The PDK used here is ASAP7 with modified .lib files: the timing, capacitance and power values were changed, while the .lef, .gds and wire RC files are unchanged. All results below are for the modified .lib, and differ from what the original PDK gives.

[src/rtl/xrv1_rf_sb.sv]
// Multi-port integer register file with a per-register pending-write scoreboard.
// Define XRV1_RF_BYPASS_EN to forward same-cycle write data (and busy clears) to the read ports.
module xrv1_rf_sb #(
  parameter int data_width_p    = 32,
  parameter int rf_addr_width_p = 5,
  parameter int num_rd_p        = 2,
  parameter int num_wr_p        = 1
) (
  input  logic                                 clk_i,
  input  logic                                 rst_i,
  input  logic [num_rd_p*rf_addr_width_p-1:0]  rs_addr_i,
  output logic [num_rd_p*data_width_p-1:0]     rs_data_o,
  output logic [num_rd_p-1:0]                  rs_busy_o,
  input  logic [num_wr_p-1:0]                  rd_w_en_i,
  input  logic [num_wr_p*rf_addr_width_p-1:0]  rd_addr_i,
  input  logic [num_wr_p*data_width_p-1:0]     rd_data_i,
  input  logic                                 alloc_en_i,
  input  logic [rf_addr_width_p-1:0]           alloc_addr_i,
  input  logic                                 flush_i,
  output logic                                 sb_empty_o
);

  localparam int rf_size_lp = 1 << rf_addr_width_p;

  logic [data_width_p-1:0]    mem_q [rf_size_lp];
  logic [rf_size_lp-1:0]      busy_q;
  logic [rf_size_lp-1:0]      busy_d;
  logic [rf_addr_width_p-1:0] wrAddr [num_wr_p];
  logic [data_width_p-1:0]    wrData [num_wr_p];
  logic [rf_addr_width_p-1:0] rsAddr [num_rd_p];

  always_comb begin
    for (int j = 0; j < num_wr_p; j++) begin
      wrAddr[j] = rd_addr_i[j*rf_addr_width_p +: rf_addr_width_p];
      wrData[j] = rd_data_i[j*data_width_p +: data_width_p];
    end
    for (int k = 0; k < num_rd_p; k++) begin
      rsAddr[k] = rs_addr_i[k*rf_addr_width_p +: rf_addr_width_p];
    end
  end

  // Later assignments override earlier ones: write clear, then alloc, then flush.
  always_comb begin
    busy_d = busy_q;
    for (int j = 0; j < num_wr_p; j++) begin
      if (rd_w_en_i[j]) begin
        busy_d[wrAddr[j]] = 1'b0;
      end
    end
    if (alloc_en_i) begin
      busy_d[alloc_addr_i] = 1'b1;
    end
    if (flush_i) begin
      busy_d = '0;
    end
    busy_d[0] = 1'b0;
  end

  // Port loop order makes the highest-indexed write port win on collisions.
  always_ff @(posedge clk_i or negedge rst_i) begin
    if (!rst_i) begin
      for (int r = 0; r < rf_size_lp; r++) begin
        mem_q[r] <= '0;
      end
      busy_q <= '0;
    end else begin
      for (int j = 0; j < num_wr_p; j++) begin
        if (rd_w_en_i[j] && (wrAddr[j] != '0)) begin
          mem_q[wrAddr[j]] <= wrData[j];
        end
      end
      busy_q <= busy_d;
    end
  end

  always_comb begin
    rs_data_o = '0;
    rs_busy_o = '0;
    for (int k = 0; k < num_rd_p; k++) begin
      if (rsAddr[k] != '0) begin
        rs_data_o[k*data_width_p +: data_width_p] = mem_q[rsAddr[k]];
        rs_busy_o[k] = busy_q[rsAddr[k]];
`ifdef XRV1_RF_BYPASS_EN
        for (int j = 0; j < num_wr_p; j++) begin
          if (rd_w_en_i[j] && (wrAddr[j] == rsAddr[k])) begin
            rs_data_o[k*data_width_p +: data_width_p] = wrData[j];
            if (!(alloc_en_i && (alloc_addr_i == rsAddr[k]))) begin
              rs_busy_o[k] = 1'b0;
            end
          end
        end
`endif
      end
    end
  end

  assign sb_empty_o = ~|busy_q;

endmodule

[config.mk]
export PLATFORM = asap7
export DESIGN_NAME = xrv1_rf_sb
export DESIGN_NICKNAME = d
export VERILOG_FILES = /design/src/rtl/xrv1_rf_sb.sv
export SDC_FILE = /design/constraint.sdc
export NUM_CORES = 2
export LEC_CHECK = 0
export ABC_AREA = 1
export BUFFER_PORTS_ARGS = -buffer_cell BUFx2_ASAP7_75t_R
export CELL_PAD_IN_SITES_DETAIL_PLACEMENT = 0
export CELL_PAD_IN_SITES_GLOBAL_PLACEMENT = 1
export CORE_UTILIZATION = 55
export CORNER = TC
export CTS_CLUSTER_SIZE = 24
export DETAILED_ROUTE_END_ITERATION = 10
export GPL_TIMING_DRIVEN = 0
export PLACE_DENSITY_LB_ADDON = 0.25
export SYNTH_ARGS = -nofsm -noshare
export SYNTH_HDL_FRONTEND = slang
export SYNTH_SLANG_ARGS = --single-unit
export TC_NLDM_LIB_FILES = /design/modified/asap7sc7p5t_AO_RVT_TT_nldm_211120.lib /design/modified/asap7sc7p5t_INVBUF_RVT_TT_nldm_220122.lib /design/modified/asap7sc7p5t_OA_RVT_TT_nldm_211120.lib /design/modified/asap7sc7p5t_SIMPLE_RVT_TT_nldm_211120.lib /design/modified/asap7sc7p5t_SEQ_RVT_TT_nldm_220123.lib
[constraint.sdc]
# times in ps, capacitances in fF
create_clock -name clk_i -period 749 [get_ports clk_i]
set_input_delay 149.8 -clock clk_i [delete_from_list [all_inputs] [get_ports clk_i]]
set_output_delay 149.8 -clock clk_i [all_outputs]
set_load 3 [all_outputs]
[asap7_excerpts/config.mk]
# Excerpt of asap7/config.mk
# A value set with ?= is a default, which the design's own settings replace.
export DONT_USE_CELLS          = *x1p*_ASAP7* *xp*_ASAP7*
export DONT_USE_CELLS          += SDF* ICG*
export IO_PLACER_H             ?= M4
export IO_PLACER_V             ?= M5
export MIN_ROUTING_LAYER       ?= M2
export MIN_CLK_ROUTING_LAYER   ?= M4
export MAX_ROUTING_LAYER       ?= M7
[asap7_excerpts/tech.lef]
# Excerpt of asap7/lef/asap7_tech_1x_201209.lef
LAYER M1
  TYPE ROUTING ;
  DIRECTION VERTICAL ;
  PITCH 0.036 ;
  WIDTH 0.018 ;
END M1
LAYER M2
  TYPE ROUTING ;
  DIRECTION HORIZONTAL ;
  WIDTH 0.018 ;
  PITCH 0.045 0.036 ;
END M2
LAYER M3
  TYPE ROUTING ;
  DIRECTION VERTICAL ;
  PITCH 0.036 ;
  WIDTH 0.018 ;
END M3
LAYER M4
  TYPE ROUTING ;
  DIRECTION HORIZONTAL ;
  PITCH 0.048 ;
  WIDTH 0.024 ;
END M4
LAYER M5
  TYPE ROUTING ;
  DIRECTION VERTICAL ;
  PITCH 0.048 ;
  WIDTH 0.024 ;
END M5
LAYER M6
  TYPE ROUTING ;
  DIRECTION HORIZONTAL ;
  PITCH 0.064 ;
  WIDTH 0.032 ;
END M6
LAYER M7
  TYPE ROUTING ;
  DIRECTION VERTICAL ;
  PITCH 0.064 ;
  WIDTH 0.032 ;
  TYPE ROUTING ;
  DIRECTION VERTICAL ;
END M7
# Excerpt of asap7/lef/asap7sc7p5t_28_R_1x_220121a.lef
SITE asap7sc7p5t
  CLASS CORE ;
  SIZE 0.054 BY 0.270 ;
END asap7sc7p5t
[asap7_excerpts/setRC.tcl]
# Excerpt of asap7/setRC.tcl
# Resistance in kohm and capacitance in fF, per um of wire. Final timing uses extracted values instead.
set_layer_rc -layer M2 -resistance 4.62311E-02 -capacitance 1.84542E-01
set_layer_rc -layer M3 -resistance 3.63251E-02 -capacitance 1.53955E-01
set_layer_rc -layer M4 -resistance 2.03083E-02 -capacitance 1.89434E-01
set_layer_rc -layer M5 -resistance 1.93005E-02 -capacitance 1.71593E-01
set_layer_rc -layer M6 -resistance 1.18619E-02 -capacitance 1.76146E-01
set_layer_rc -layer M7 -resistance 1.25311E-02 -capacitance 1.47030E-01
set_wire_rc -signal -resistance 3.23151E-02 -capacitance 1.73323E-01
set_wire_rc -clock -resistance 5.13971E-02 -capacitance 1.44549E-01
[asap7_excerpts/modified/cells.lib]
/* Modified .lib (not the original ASAP7 values) */
/* An excerpt, not the whole library; the values are the modified ones that the flow read. Cells:
   for some kinds of gate, the type with the most instances after synthesis. Some cells of the worst
   setup path after synthesis are included. Delay tables are given for some arcs of that path, cut
   to the rows and columns near its slews and loads. Further tables are examples, with their first
   few index points only. All files have the units and conditions of the first. Everything else is
   left out. */
/* /design/modified/asap7sc7p5t_AO_RVT_TT_nldm_211120.lib (modified) */
library (asap7sc7p5t_AO_RVT_TT_nldm_211120) {
  delay_model : table_lookup;
  capacitive_load_unit (1,ff);
  leakage_power_unit : "1pW";
  time_unit : "1ps";
  voltage_unit : "1V";
  nom_voltage : 0.7;
  lu_table_template (delay_template_7x7_x1) {
    variable_1 : input_net_transition;
    variable_2 : total_output_net_capacitance;
  }
  cell (AO21x1_ASAP7_75t_R) {
    area : 0.08748;
    leakage_power () {
      value : 65.5198;
    }
    pin (Y) {
      direction : output;
      function : "(A1 * A2) + (B)";
      max_capacitance : 46.08;
    }
    pin (A1) {
      direction : input;
      capacitance : 0.572706;
    }
    pin (A2) {
      direction : input;
      capacitance : 0.587121;
    }
    pin (B) {
      direction : input;
      capacitance : 0.587859;
    }
  }
  cell (AOI21x1_ASAP7_75t_R) {
    area : 0.11664;
    pin (Y) {
      direction : output;
      function : "(!A1 * !B) + (!A2 * !B)";
      max_capacitance : 23.04;
      timing () {
        related_pin : "A1";
        timing_sense : negative_unate;
        timing_type : combinational;
        cell_rise (delay_template_7x7_x1) {
          index_1 ("20, 40");
          index_2 ("0.36, 0.72, 1.44");
          values ( \
            "14.758, 17.1421, 21.4369", \
            "18.2317, 21.1479, 26.2557" \
          );
        }
      }
    }
    pin (A1) {
      direction : input;
      capacitance : 1.1459;
    }
    pin (A2) {
      direction : input;
      capacitance : 0.992188;
    }
    pin (B) {
      direction : input;
      capacitance : 1.1684;
    }
  }
}
/* /design/modified/asap7sc7p5t_INVBUF_RVT_TT_nldm_220122.lib (modified) */
library (asap7sc7p5t_INVBUF_RVT_TT_nldm_211120) {
  lu_table_template (delay_template_7x7_x1) {
    variable_1 : input_net_transition;
    variable_2 : total_output_net_capacitance;
  }
  cell (BUFx2_ASAP7_75t_R) {
    area : 0.0729;
    leakage_power () {
      value : 88.6769;
    }
    pin (Y) {
      direction : output;
      function : "A";
      max_capacitance : 92.16;
      timing () {
        related_pin : "A";
        timing_sense : positive_unate;
        timing_type : combinational;
        cell_rise (delay_template_7x7_x1) {
          index_1 ("20, 40");
          index_2 ("5.76, 11.52, 23.04");
          values ( \
            "45.0952, 61.5471, 94.2612", \
            "53.0857, 69.608, 102.238" \
          );
        }
      }
    }
    pin (A) {
      direction : input;
      capacitance : 0.619764;
    }
  }
  cell (INVx1_ASAP7_75t_R) {
    area : 0.04374;
    leakage_power () {
      value : 54.2283;
    }
    pin (Y) {
      direction : output;
      function : "!A";
      max_capacitance : 46.08;
      timing () {
        related_pin : "A";
        timing_sense : negative_unate;
        timing_type : combinational;
        cell_rise (delay_template_7x7_x1) {
          index_1 ("20, 40");
          index_2 ("2.88, 5.76, 11.52");
          values ( \
            "25.3975, 38.949, 66.0502", \
            "33.8833, 47.9543, 75.0156" \
          );
        }
      }
    }
    pin (A) {
      direction : input;
      capacitance : 0.781109;
    }
  }
}
/* /design/modified/asap7sc7p5t_OA_RVT_TT_nldm_211120.lib (modified) */
library (asap7sc7p5t_OA_RVT_TT_nldm_211120) {
  lu_table_template (delay_template_7x7_x1) {
    variable_1 : input_net_transition;
    variable_2 : total_output_net_capacitance;
  }
  power_lut_template (power_template_7x7_x1) {
    variable_1 : input_transition_time;
    variable_2 : total_output_net_capacitance;
  }
  cell (OAI21x1_ASAP7_75t_R) {
    area : 0.11664;
    leakage_power () {
      value : 140.085;
    }
    pin (Y) {
      direction : output;
      function : "(!A1 * !A2) + (!B)";
      max_capacitance : 46.08;
      timing () {
        related_pin : "A2";
        timing_sense : negative_unate;
        timing_type : combinational;
        cell_rise (delay_template_7x7_x1) {
          index_1 ("10, 20, 40");
          index_2 ("2.88, 5.76, 11.52");
          values ( \
            "22.807, 35.4453, 60.6312", \
            "25.8274, 38.4767, 63.6242", \
            "31.5364, 44.5161, 69.8717" \
          );
        }
      }
      internal_power () {
        related_pin : "B";
        when : "(!A1 * A2)";
        rise_power (power_template_7x7_x1) {
          index_1 ("5, 10, 20");
          index_2 ("0.72, 1.44");
          values ( \
            "0.292414, 0.295554", \
            "0.283896, 0.289584", \
            "0.280195, 0.281857" \
          );
        }
      }
    }
    pin (A1) {
      direction : input;
      capacitance : 0.990036;
    }
    pin (A2) {
      direction : input;
      capacitance : 0.847722;
    }
    pin (B) {
      direction : input;
      capacitance : 1.11311;
    }
  }
}
/* /design/modified/asap7sc7p5t_SIMPLE_RVT_TT_nldm_211120.lib (modified) */
library (asap7sc7p5t_SIMPLE_RVT_TT_nldm_211120) {
  lu_table_template (delay_template_7x7_x1) {
    variable_1 : input_net_transition;
    variable_2 : total_output_net_capacitance;
  }
  power_lut_template (power_template_7x7_x1) {
    variable_1 : input_transition_time;
    variable_2 : total_output_net_capacitance;
  }
  cell (AND2x2_ASAP7_75t_R) {
    area : 0.08748;
    leakage_power () {
      value : 104.85;
    }
    pin (Y) {
      direction : output;
      function : "(A * B)";
      max_capacitance : 92.16;
      timing () {
        related_pin : "A";
        timing_sense : positive_unate;
        timing_type : combinational;
        cell_rise (delay_template_7x7_x1) {
          index_1 ("5, 10");
          index_2 ("1.44, 2.88, 5.76");
          values ( \
            "36.6924, 43.4584, 55.2138", \
            "38.9796, 45.7252, 57.5259" \
          );
        }
      }
    }
    pin (A) {
      direction : input;
      capacitance : 0.608991;
    }
    pin (B) {
      direction : input;
      capacitance : 0.663166;
    }
  }
  cell (NAND2x1_ASAP7_75t_R) {
    area : 0.08748;
    leakage_power () {
      value : 79.3749;
    }
    pin (Y) {
      direction : output;
      function : "(!A) + (!B)";
      max_capacitance : 46.08;
      timing () {
        related_pin : "A";
        timing_sense : negative_unate;
        timing_type : combinational;
        cell_rise (delay_template_7x7_x1) {
          index_1 ("5, 10, 20");
          index_2 ("0.72, 1.44");
          values ( \
            "18.9901, 24.4146", \
            "22.1293, 27.7318", \
            "28.8238, 34.3207" \
          );
        }
      }
    }
    pin (A) {
      direction : input;
      capacitance : 1.03969;
    }
    pin (B) {
      direction : input;
      capacitance : 1.03985;
    }
  }
  cell (NOR2x1_ASAP7_75t_R) {
    area : 0.08748;
    leakage_power () {
      value : 47.5964;
    }
    pin (Y) {
      direction : output;
      function : "(!A * !B)";
      max_capacitance : 46.08;
      timing () {
        related_pin : "A";
        timing_sense : negative_unate;
        timing_type : combinational;
        cell_fall (delay_template_7x7_x1) {
          index_1 ("10, 20, 40");
          index_2 ("0.72, 1.44");
          values ( \
            "13.8328, 17.0931", \
            "18.0325, 21.6834", \
            "23.9041, 29.0267" \
          );
        }
      }
      internal_power () {
        related_pin : "B";
        rise_power (power_template_7x7_x1) {
          index_1 ("5, 10, 20");
          index_2 ("0.72, 1.44");
          values ( \
            "0.207554, 0.211621", \
            "0.200973, 0.207232", \
            "0.196455, 0.199791" \
          );
        }
      }
    }
    pin (A) {
      direction : input;
      capacitance : 1.1816;
    }
    pin (B) {
      direction : input;
      capacitance : 1.20027;
    }
  }
  cell (OR3x1_ASAP7_75t_R) {
    area : 0.08748;
    leakage_power () {
      value : 73.102;
    }
    pin (Y) {
      direction : output;
      function : "(A) + (B) + (C)";
      max_capacitance : 46.08;
      timing () {
        related_pin : "A";
        timing_sense : positive_unate;
        timing_type : combinational;
        cell_rise (delay_template_7x7_x1) {
          index_1 ("5, 10");
          index_2 ("0.72, 1.44, 2.88");
          values ( \
            "16.3648, 20.1289, 27.2823", \
            "18.4259, 22.1829, 29.3476" \
          );
        }
      }
    }
    pin (A) {
      direction : input;
      capacitance : 0.739386;
    }
    pin (B) {
      direction : input;
      capacitance : 0.691328;
    }
    pin (C) {
      direction : input;
      capacitance : 0.691685;
    }
  }
  cell (TIEHIx1_ASAP7_75t_R) {
    area : 0.04374;
    leakage_power () {
      value : 0.727771;
    }
    pin (H) {
      direction : output;
      function : "1";
    }
  }
}
/* /design/modified/asap7sc7p5t_SEQ_RVT_TT_nldm_220123.lib (modified) */
library (asap7sc7p5t_SEQ_RVT_TT_nldm_220123) {
  lu_table_template (delay_template_7x7) {
    variable_1 : input_net_transition;
    variable_2 : total_output_net_capacitance;
  }
  power_lut_template (passive_power_template_7x1) {
    variable_1 : input_transition_time;
  }
  cell (DFFASRHQNx1_ASAP7_75t_R) {
    area : 0.37908;
    leakage_power () {
      value : 147.163;
    }
    pin (QN) {
      direction : output;
      function : "IQN";
      max_capacitance : 46.08;
      timing () {
        related_pin : "CLK";
        timing_sense : non_unate;
        timing_type : rising_edge;
        cell_rise (delay_template_7x7) {
          index_1 ("5, 10, 20");
          index_2 ("0.72, 1.44, 2.88");
          values ( \
            "82.0576, 90.3562, 104.003", \
            "84.8171, 93.113, 106.769", \
            "90.1858, 98.5093, 112.15" \
          );
        }
      }
    }
    pin (CLK) {
      direction : input;
      capacitance : 0.495302;
      internal_power () {
        when : "(!D * !RESETN * !SETN * !QN)";
        rise_power (passive_power_template_7x1) {
          index_1 ("5, 10");
          values ( \
            "0.283035, 0.279954" \
          );
        }
      }
    }
    pin (D) {
      direction : input;
      capacitance : 0.600997;
    }
    pin (RESETN) {
      direction : input;
      capacitance : 0.791575;
    }
    pin (SETN) {
      direction : input;
      capacitance : 1.15501;
    }
    ff (IQN,IQNN) {
      clear : "!SETN";
      clocked_on : "CLK";
      next_state : "!D";
      preset : "!RESETN";
    }
  }
}
Results with the modified .lib:
Cells and area after synthesis, for the excerpt's cell types
Cells by type: NOR2x1 (count 3031, area 265.152 um2); OAI21x1 (count 1648, area 192.223 um2); AO21x1 (count 1056, area 92.379 um2); DFFASRHQNx1 (count 1023, area 387.799 um2); INVx1 (count 978, area 42.778 um2); BUFx2 (count 485, area 35.356 um2); AOI21x1 (count 264, area 30.793 um2); AND2x2 (count 31, area 2.712 um2); OR3x1 (count 17, area 1.487 um2); NAND2x1 (count 6, area 0.525 um2); TIEHIx1 (count 1, area 0.044 um2); types not in the excerpt (12) (count 332, area 39.176 um2); total (count 8872, area 1090.424 um2).

Slew, load and delay along the worst setup path after synthesis
No wires, ideal clock.

Kind: input -> output. Input arrival: 149.8 ps.

Arcs: BUFx3 (pins A to Y, edges fall to fall, input slew 0.0 ps, output load 4.50 fF, arc delay 27.6 ps, output arrival 177.4 ps); INVx1 (pins A to Y, edges fall to rise, input slew 21.1 ps, output load 3.83 fF, arc delay 30.4 ps, output arrival 207.7 ps); BUFx3 (pins A to Y, edges rise to rise, input slew 44.6 ps, output load 7.29 fF, arc delay 50.4 ps, output arrival 258.2 ps); BUFx2 (pins A to Y, edges rise to rise, input slew 37.3 ps, output load 11.11 fF, arc delay 67.4 ps, output arrival 325.5 ps); OAI21x1 (pins B to Y, edges rise to fall, input slew 74.7 ps, output load 1.15 fF, arc delay 25.7 ps, output arrival 351.2 ps); AOI21x1 (pins A1 to Y, edges fall to rise, input slew 28.9 ps, output load 1.14 fF, arc delay 21.6 ps, output arrival 372.8 ps); NOR2x1 (pins A to Y, edges rise to fall, input slew 37.8 ps, output load 0.85 fF, arc delay 24.1 ps, output arrival 396.9 ps); OAI21x1 (pins A2 to Y, edges fall to rise, input slew 23.7 ps, output load 3.00 fF, arc delay 27.4 ps, output arrival 424.4 ps).

Data arrival time: 424.4 ps. Required time: 599.2 ps. Path slack: 174.8 ps.

Results with the modified .lib:
==> flow_metrics.env <==
export IMPL_status="complete, but fails checks"
export IMPL_violations="setup timing"
export IMPL_start_util_pct=55.34
export IMPL_fin_worst_skew_ps=0
export IMPL_slew_headroom_pct=34.87
export IMPL_worst_pin_slew_ps=208.4
export IMPL_fillerInstances=11155
export IMPL_post_cts_setup_buffers=0
export IMPL_track_usage_pct=23.71
export IMPL_clockBufferDepth=3
export IMPL_min_path_type="in -> reg"
export IMPL_synth_compound_area_share_pct=29.26
export IMPL_antennaDiodeCount=0
export IMPL_grt_pass1_wl_mm=57.96
export IMPL_dp_hpwl_mm=33.26
export IMPL_crit_family="buffers and inverters"
export IMPL_root_buffer="BUFx16f"
export IMPL_cts_htree_levels=2
export IMPL_place_congestion=0.7129
export IMPL_viasPerCell=8.799
export IMPL_drt_total_wl_mm=44.06
export IMPL_min_period_over_period_pct=103.1
export IMPL_crit_buf_inv=4
export IMPL_wire_per_inst_um=4.180
export IMPL_overflow=0
export IMPL_syn_inst=8872
export IMPL_firstDrtPassIters=8
export IMPL_fin_ws_ps=-23.12
export IMPL_synth_xor_area_share_pct=0
export IMPL_synthDistinctLibCells=23
export IMPL_route_detailed_drc=0
export IMPL_drive_gt1_share_pct=10.52
export IMPL_finalSetupViolCount=26
export IMPL_hold_depth=2
export IMPL_path_clk_slew_ps=25
export IMPL_rows=164
export IMPL_ir_drop_uv=2909
export IMPL_multi_input_area_um2=590.8
export IMPL_yosysWarnings=1
export IMPL_finalNetCount=10143
export IMPL_ys_ff_latch=1023
export IMPL_avgSynthCellArea_um2=0.1229
export IMPL_layout_common_cells="3,031 x NOR2x1, 1,648 x OAI21x1, 1,056 x AO21x1"
export IMPL_worstHoldStart="rd_data_i[28]"
export IMPL_io_buffers=115
export IMPL_wl_m3_mm=19.33
export IMPL_finalMaxSlewViolations=0
export IMPL_synth_comb_area_leader="compound AO/OA/AOI/OAI gates"
export IMPL_max_stage_delay_ps=95
export IMPL_fin_util_pct=60.62
export IMPL_crit_required_ps=599
export IMPL_yosysTopAreaCellShare_pct=35.56
export IMPL_worst_setup_path_end_kind="output port"
export IMPL_yosys_area_share_simple_pct=24.92
export IMPL_reg2reg_slack_ps=513
export IMPL_seq_area_frac_synth_pct=35.56
export IMPL_route_vias_total=92731
export IMPL_crit_path_top_delay_cell="BUFx2"
export IMPL_clk_insertion_delay_late_ps=160
export IMPL_worstPathArrival_ps=622
export IMPL_leakagePower_nw=512.8
export IMPL_hold_violations=0
export IMPL_pin_count=124
export IMPL_grt_max_degree=70
export IMPL_die_w_um=46.53
export IMPL_min_to="mem_q[956]"
export IMPL_yosysTopAreaCell="DFFASRHQNx1"
export IMPL_r2r_start="busy_q[16]"
export IMPL_cp_start_kind="primary input"
export IMPL_crit_type="in -> out"
export IMPL_synthTopCellsByArea="DFFASRHQNx1 36%, NOR2x1 24%, OAI21x1 18%"
export IMPL_core_region_area_um2=1970
export IMPL_fin_tns_setup_ps=-161.2
export IMPL_cts_buffers=55
export IMPL_dieHeight_um=46.53
export IMPL_ant_nets=0
export IMPL_reg2reg_to="busy_q[16]"
export IMPL_grt_pass1_vias=75879
export IMPL_critical_path_most_common_cell="NOR2x1"
export IMPL_cp_max_fo=10
export IMPL_final_min_clock_period_ps=772.1
export IMPL_timing_fmax_mhz=1295
export IMPL_whs_ps=21.71
export IMPL_die_area_um2=2165
export IMPL_synth_fa_ha_area_share_pct=0
export IMPL_clock_sinks=1023
export IMPL_final_common_cell="NOR2x1"
export IMPL_rsz0062_at_grt="false"
export IMPL_seq_area_um2=387.8
export IMPL_syn2layout_area_growth_pct=9.543
export IMPL_drt_first_iter_violations=2271
export IMPL_r2r_cells=2
export IMPL_crit_chain="BUFx6f > BUFx6f > BUFx2 > NOR2x1 > NOR2x1 > OAI21x1 > AOI21x1 > NOR2x1 > OAI21x1 > BUFx2"
export IMPL_m4WireLength_mm=10.13
export IMPL_powerDensity_nw_per_um2=5233
export IMPL_m2_length_mm=12.45
export IMPL_netlist_area_um2=1090
export IMPL_maxCapViolations=0
export IMPL_cts_tree="built"
## through the flow
stage	power (mW)	worst slack, ps	cell area, um2	cells
final	6.251	-23.12	1194	10539
after detailed placement	4.756	-22.73	1163	10437
after CTS	6.168	0.1184	1194	10539
after floorplan	4.322	174.8	1135	9894
after global placement	4.819	-2409	1155	10420
after global routing	6.355	0.02093	1194	10539
## final cells by class
cell class / count / share of cell area [%]
multi-input cells: 6107 / 49.46
flip-flops and latches: 1023 / 32.47
plain buffers: 756 / 5.838
tie cells: 1023 / 3.746
inverters: 985 / 3.623
clock buffers: 74 / 2.347
repair buffers: 135 / 1.351
well taps: 411 / 1.003
clock inverters: 25 / 0.1660
## report_power, final
group	leakage, nW	total, mW	internal (mW)	switching, mW
clock network	31.8	1.46	0.792	0.673
registers	95.7	2.57	2.08	0.487
logic	385	2.21	0.887	1.33
total	513	6.25	3.76	2.49
## what timing repair did
| item | CTS | global route |
|---|---|---|
| pin swaps | 0 | 4 |
| endpoints found under the setup margin | 43 | 42 |
| hold buffers | 3 | 0 |
| endpoints found under the hold margin | 46 | 0 |
| gates resized for setup | 21 | 38 |
## synthesized netlist by cell type
cell type / number
DFFASRHQNx1: 1023
INVx4: 2
AOI21x1: 264
NAND2x1: 6
OAI21x1: 1648
OR4x1: 5
NAND2x2: 2
BUFx4f: 17
INVx1: 978
TIEHIx1: 1
BUFx2: 485
OA22x2: 2
AND2x2: 31
INVx2: 4
BUFx6f: 115
AND3x1: 12
INVx3: 1
AO21x1: 1056
OR3x1: 17
BUFx3: 126
NOR2x1: 3031
OA21x2: 33
BUFx12f: 13
## sequential cells by signal, summed over array words and instances, names as in the netlist
| name | flops |
|---|---|
| busy_q | 31 |
| mem_q | 992 |
## per-layer routing
metal  global-route usage [%]  up-vias  part of all wire [%]
M1                          -    29363                     -
M2                      50.23    50628                    28
M3                      43.90    11209                    44
M4                      17.37     1363                    23
M5                      6.181      157                   4.4
M6                     0.2515       11                  0.44
M7                    0.02551        -                 0.030
## worst max-delay path by stage
stage | from | endpoint | slack, ps | cells past startpoint
2_1_floorplan | rs_addr_i[2] | rs_data_o[10] | 175 | 8
3_3_place_gp | rst_i | mem_q[176] | -2409 | 1
3_5_place_dp | rs_addr_i[2] | rs_data_o[12] | -23 | 9
4_1_cts | rs_addr_i[7] | rs_data_o[62] | 0.1 | 8
5_1_grt | rs_addr_i[0] | rs_data_o[8] | 0.02 | 10
6_report | rs_addr_i[0] | rs_data_o[9] | -23 | 10
## cells by family (layout without fill, tap and decap cells)
family | Yosys count | in the layout
other cells | 1 | 1023
buf+inv | 1741 | 1975
compound gates | 3003 | 3003
flops | 1023 | 1023
simple gates | 3104 | 3104
Note: power is estimated with default switching activity, not from simulation.
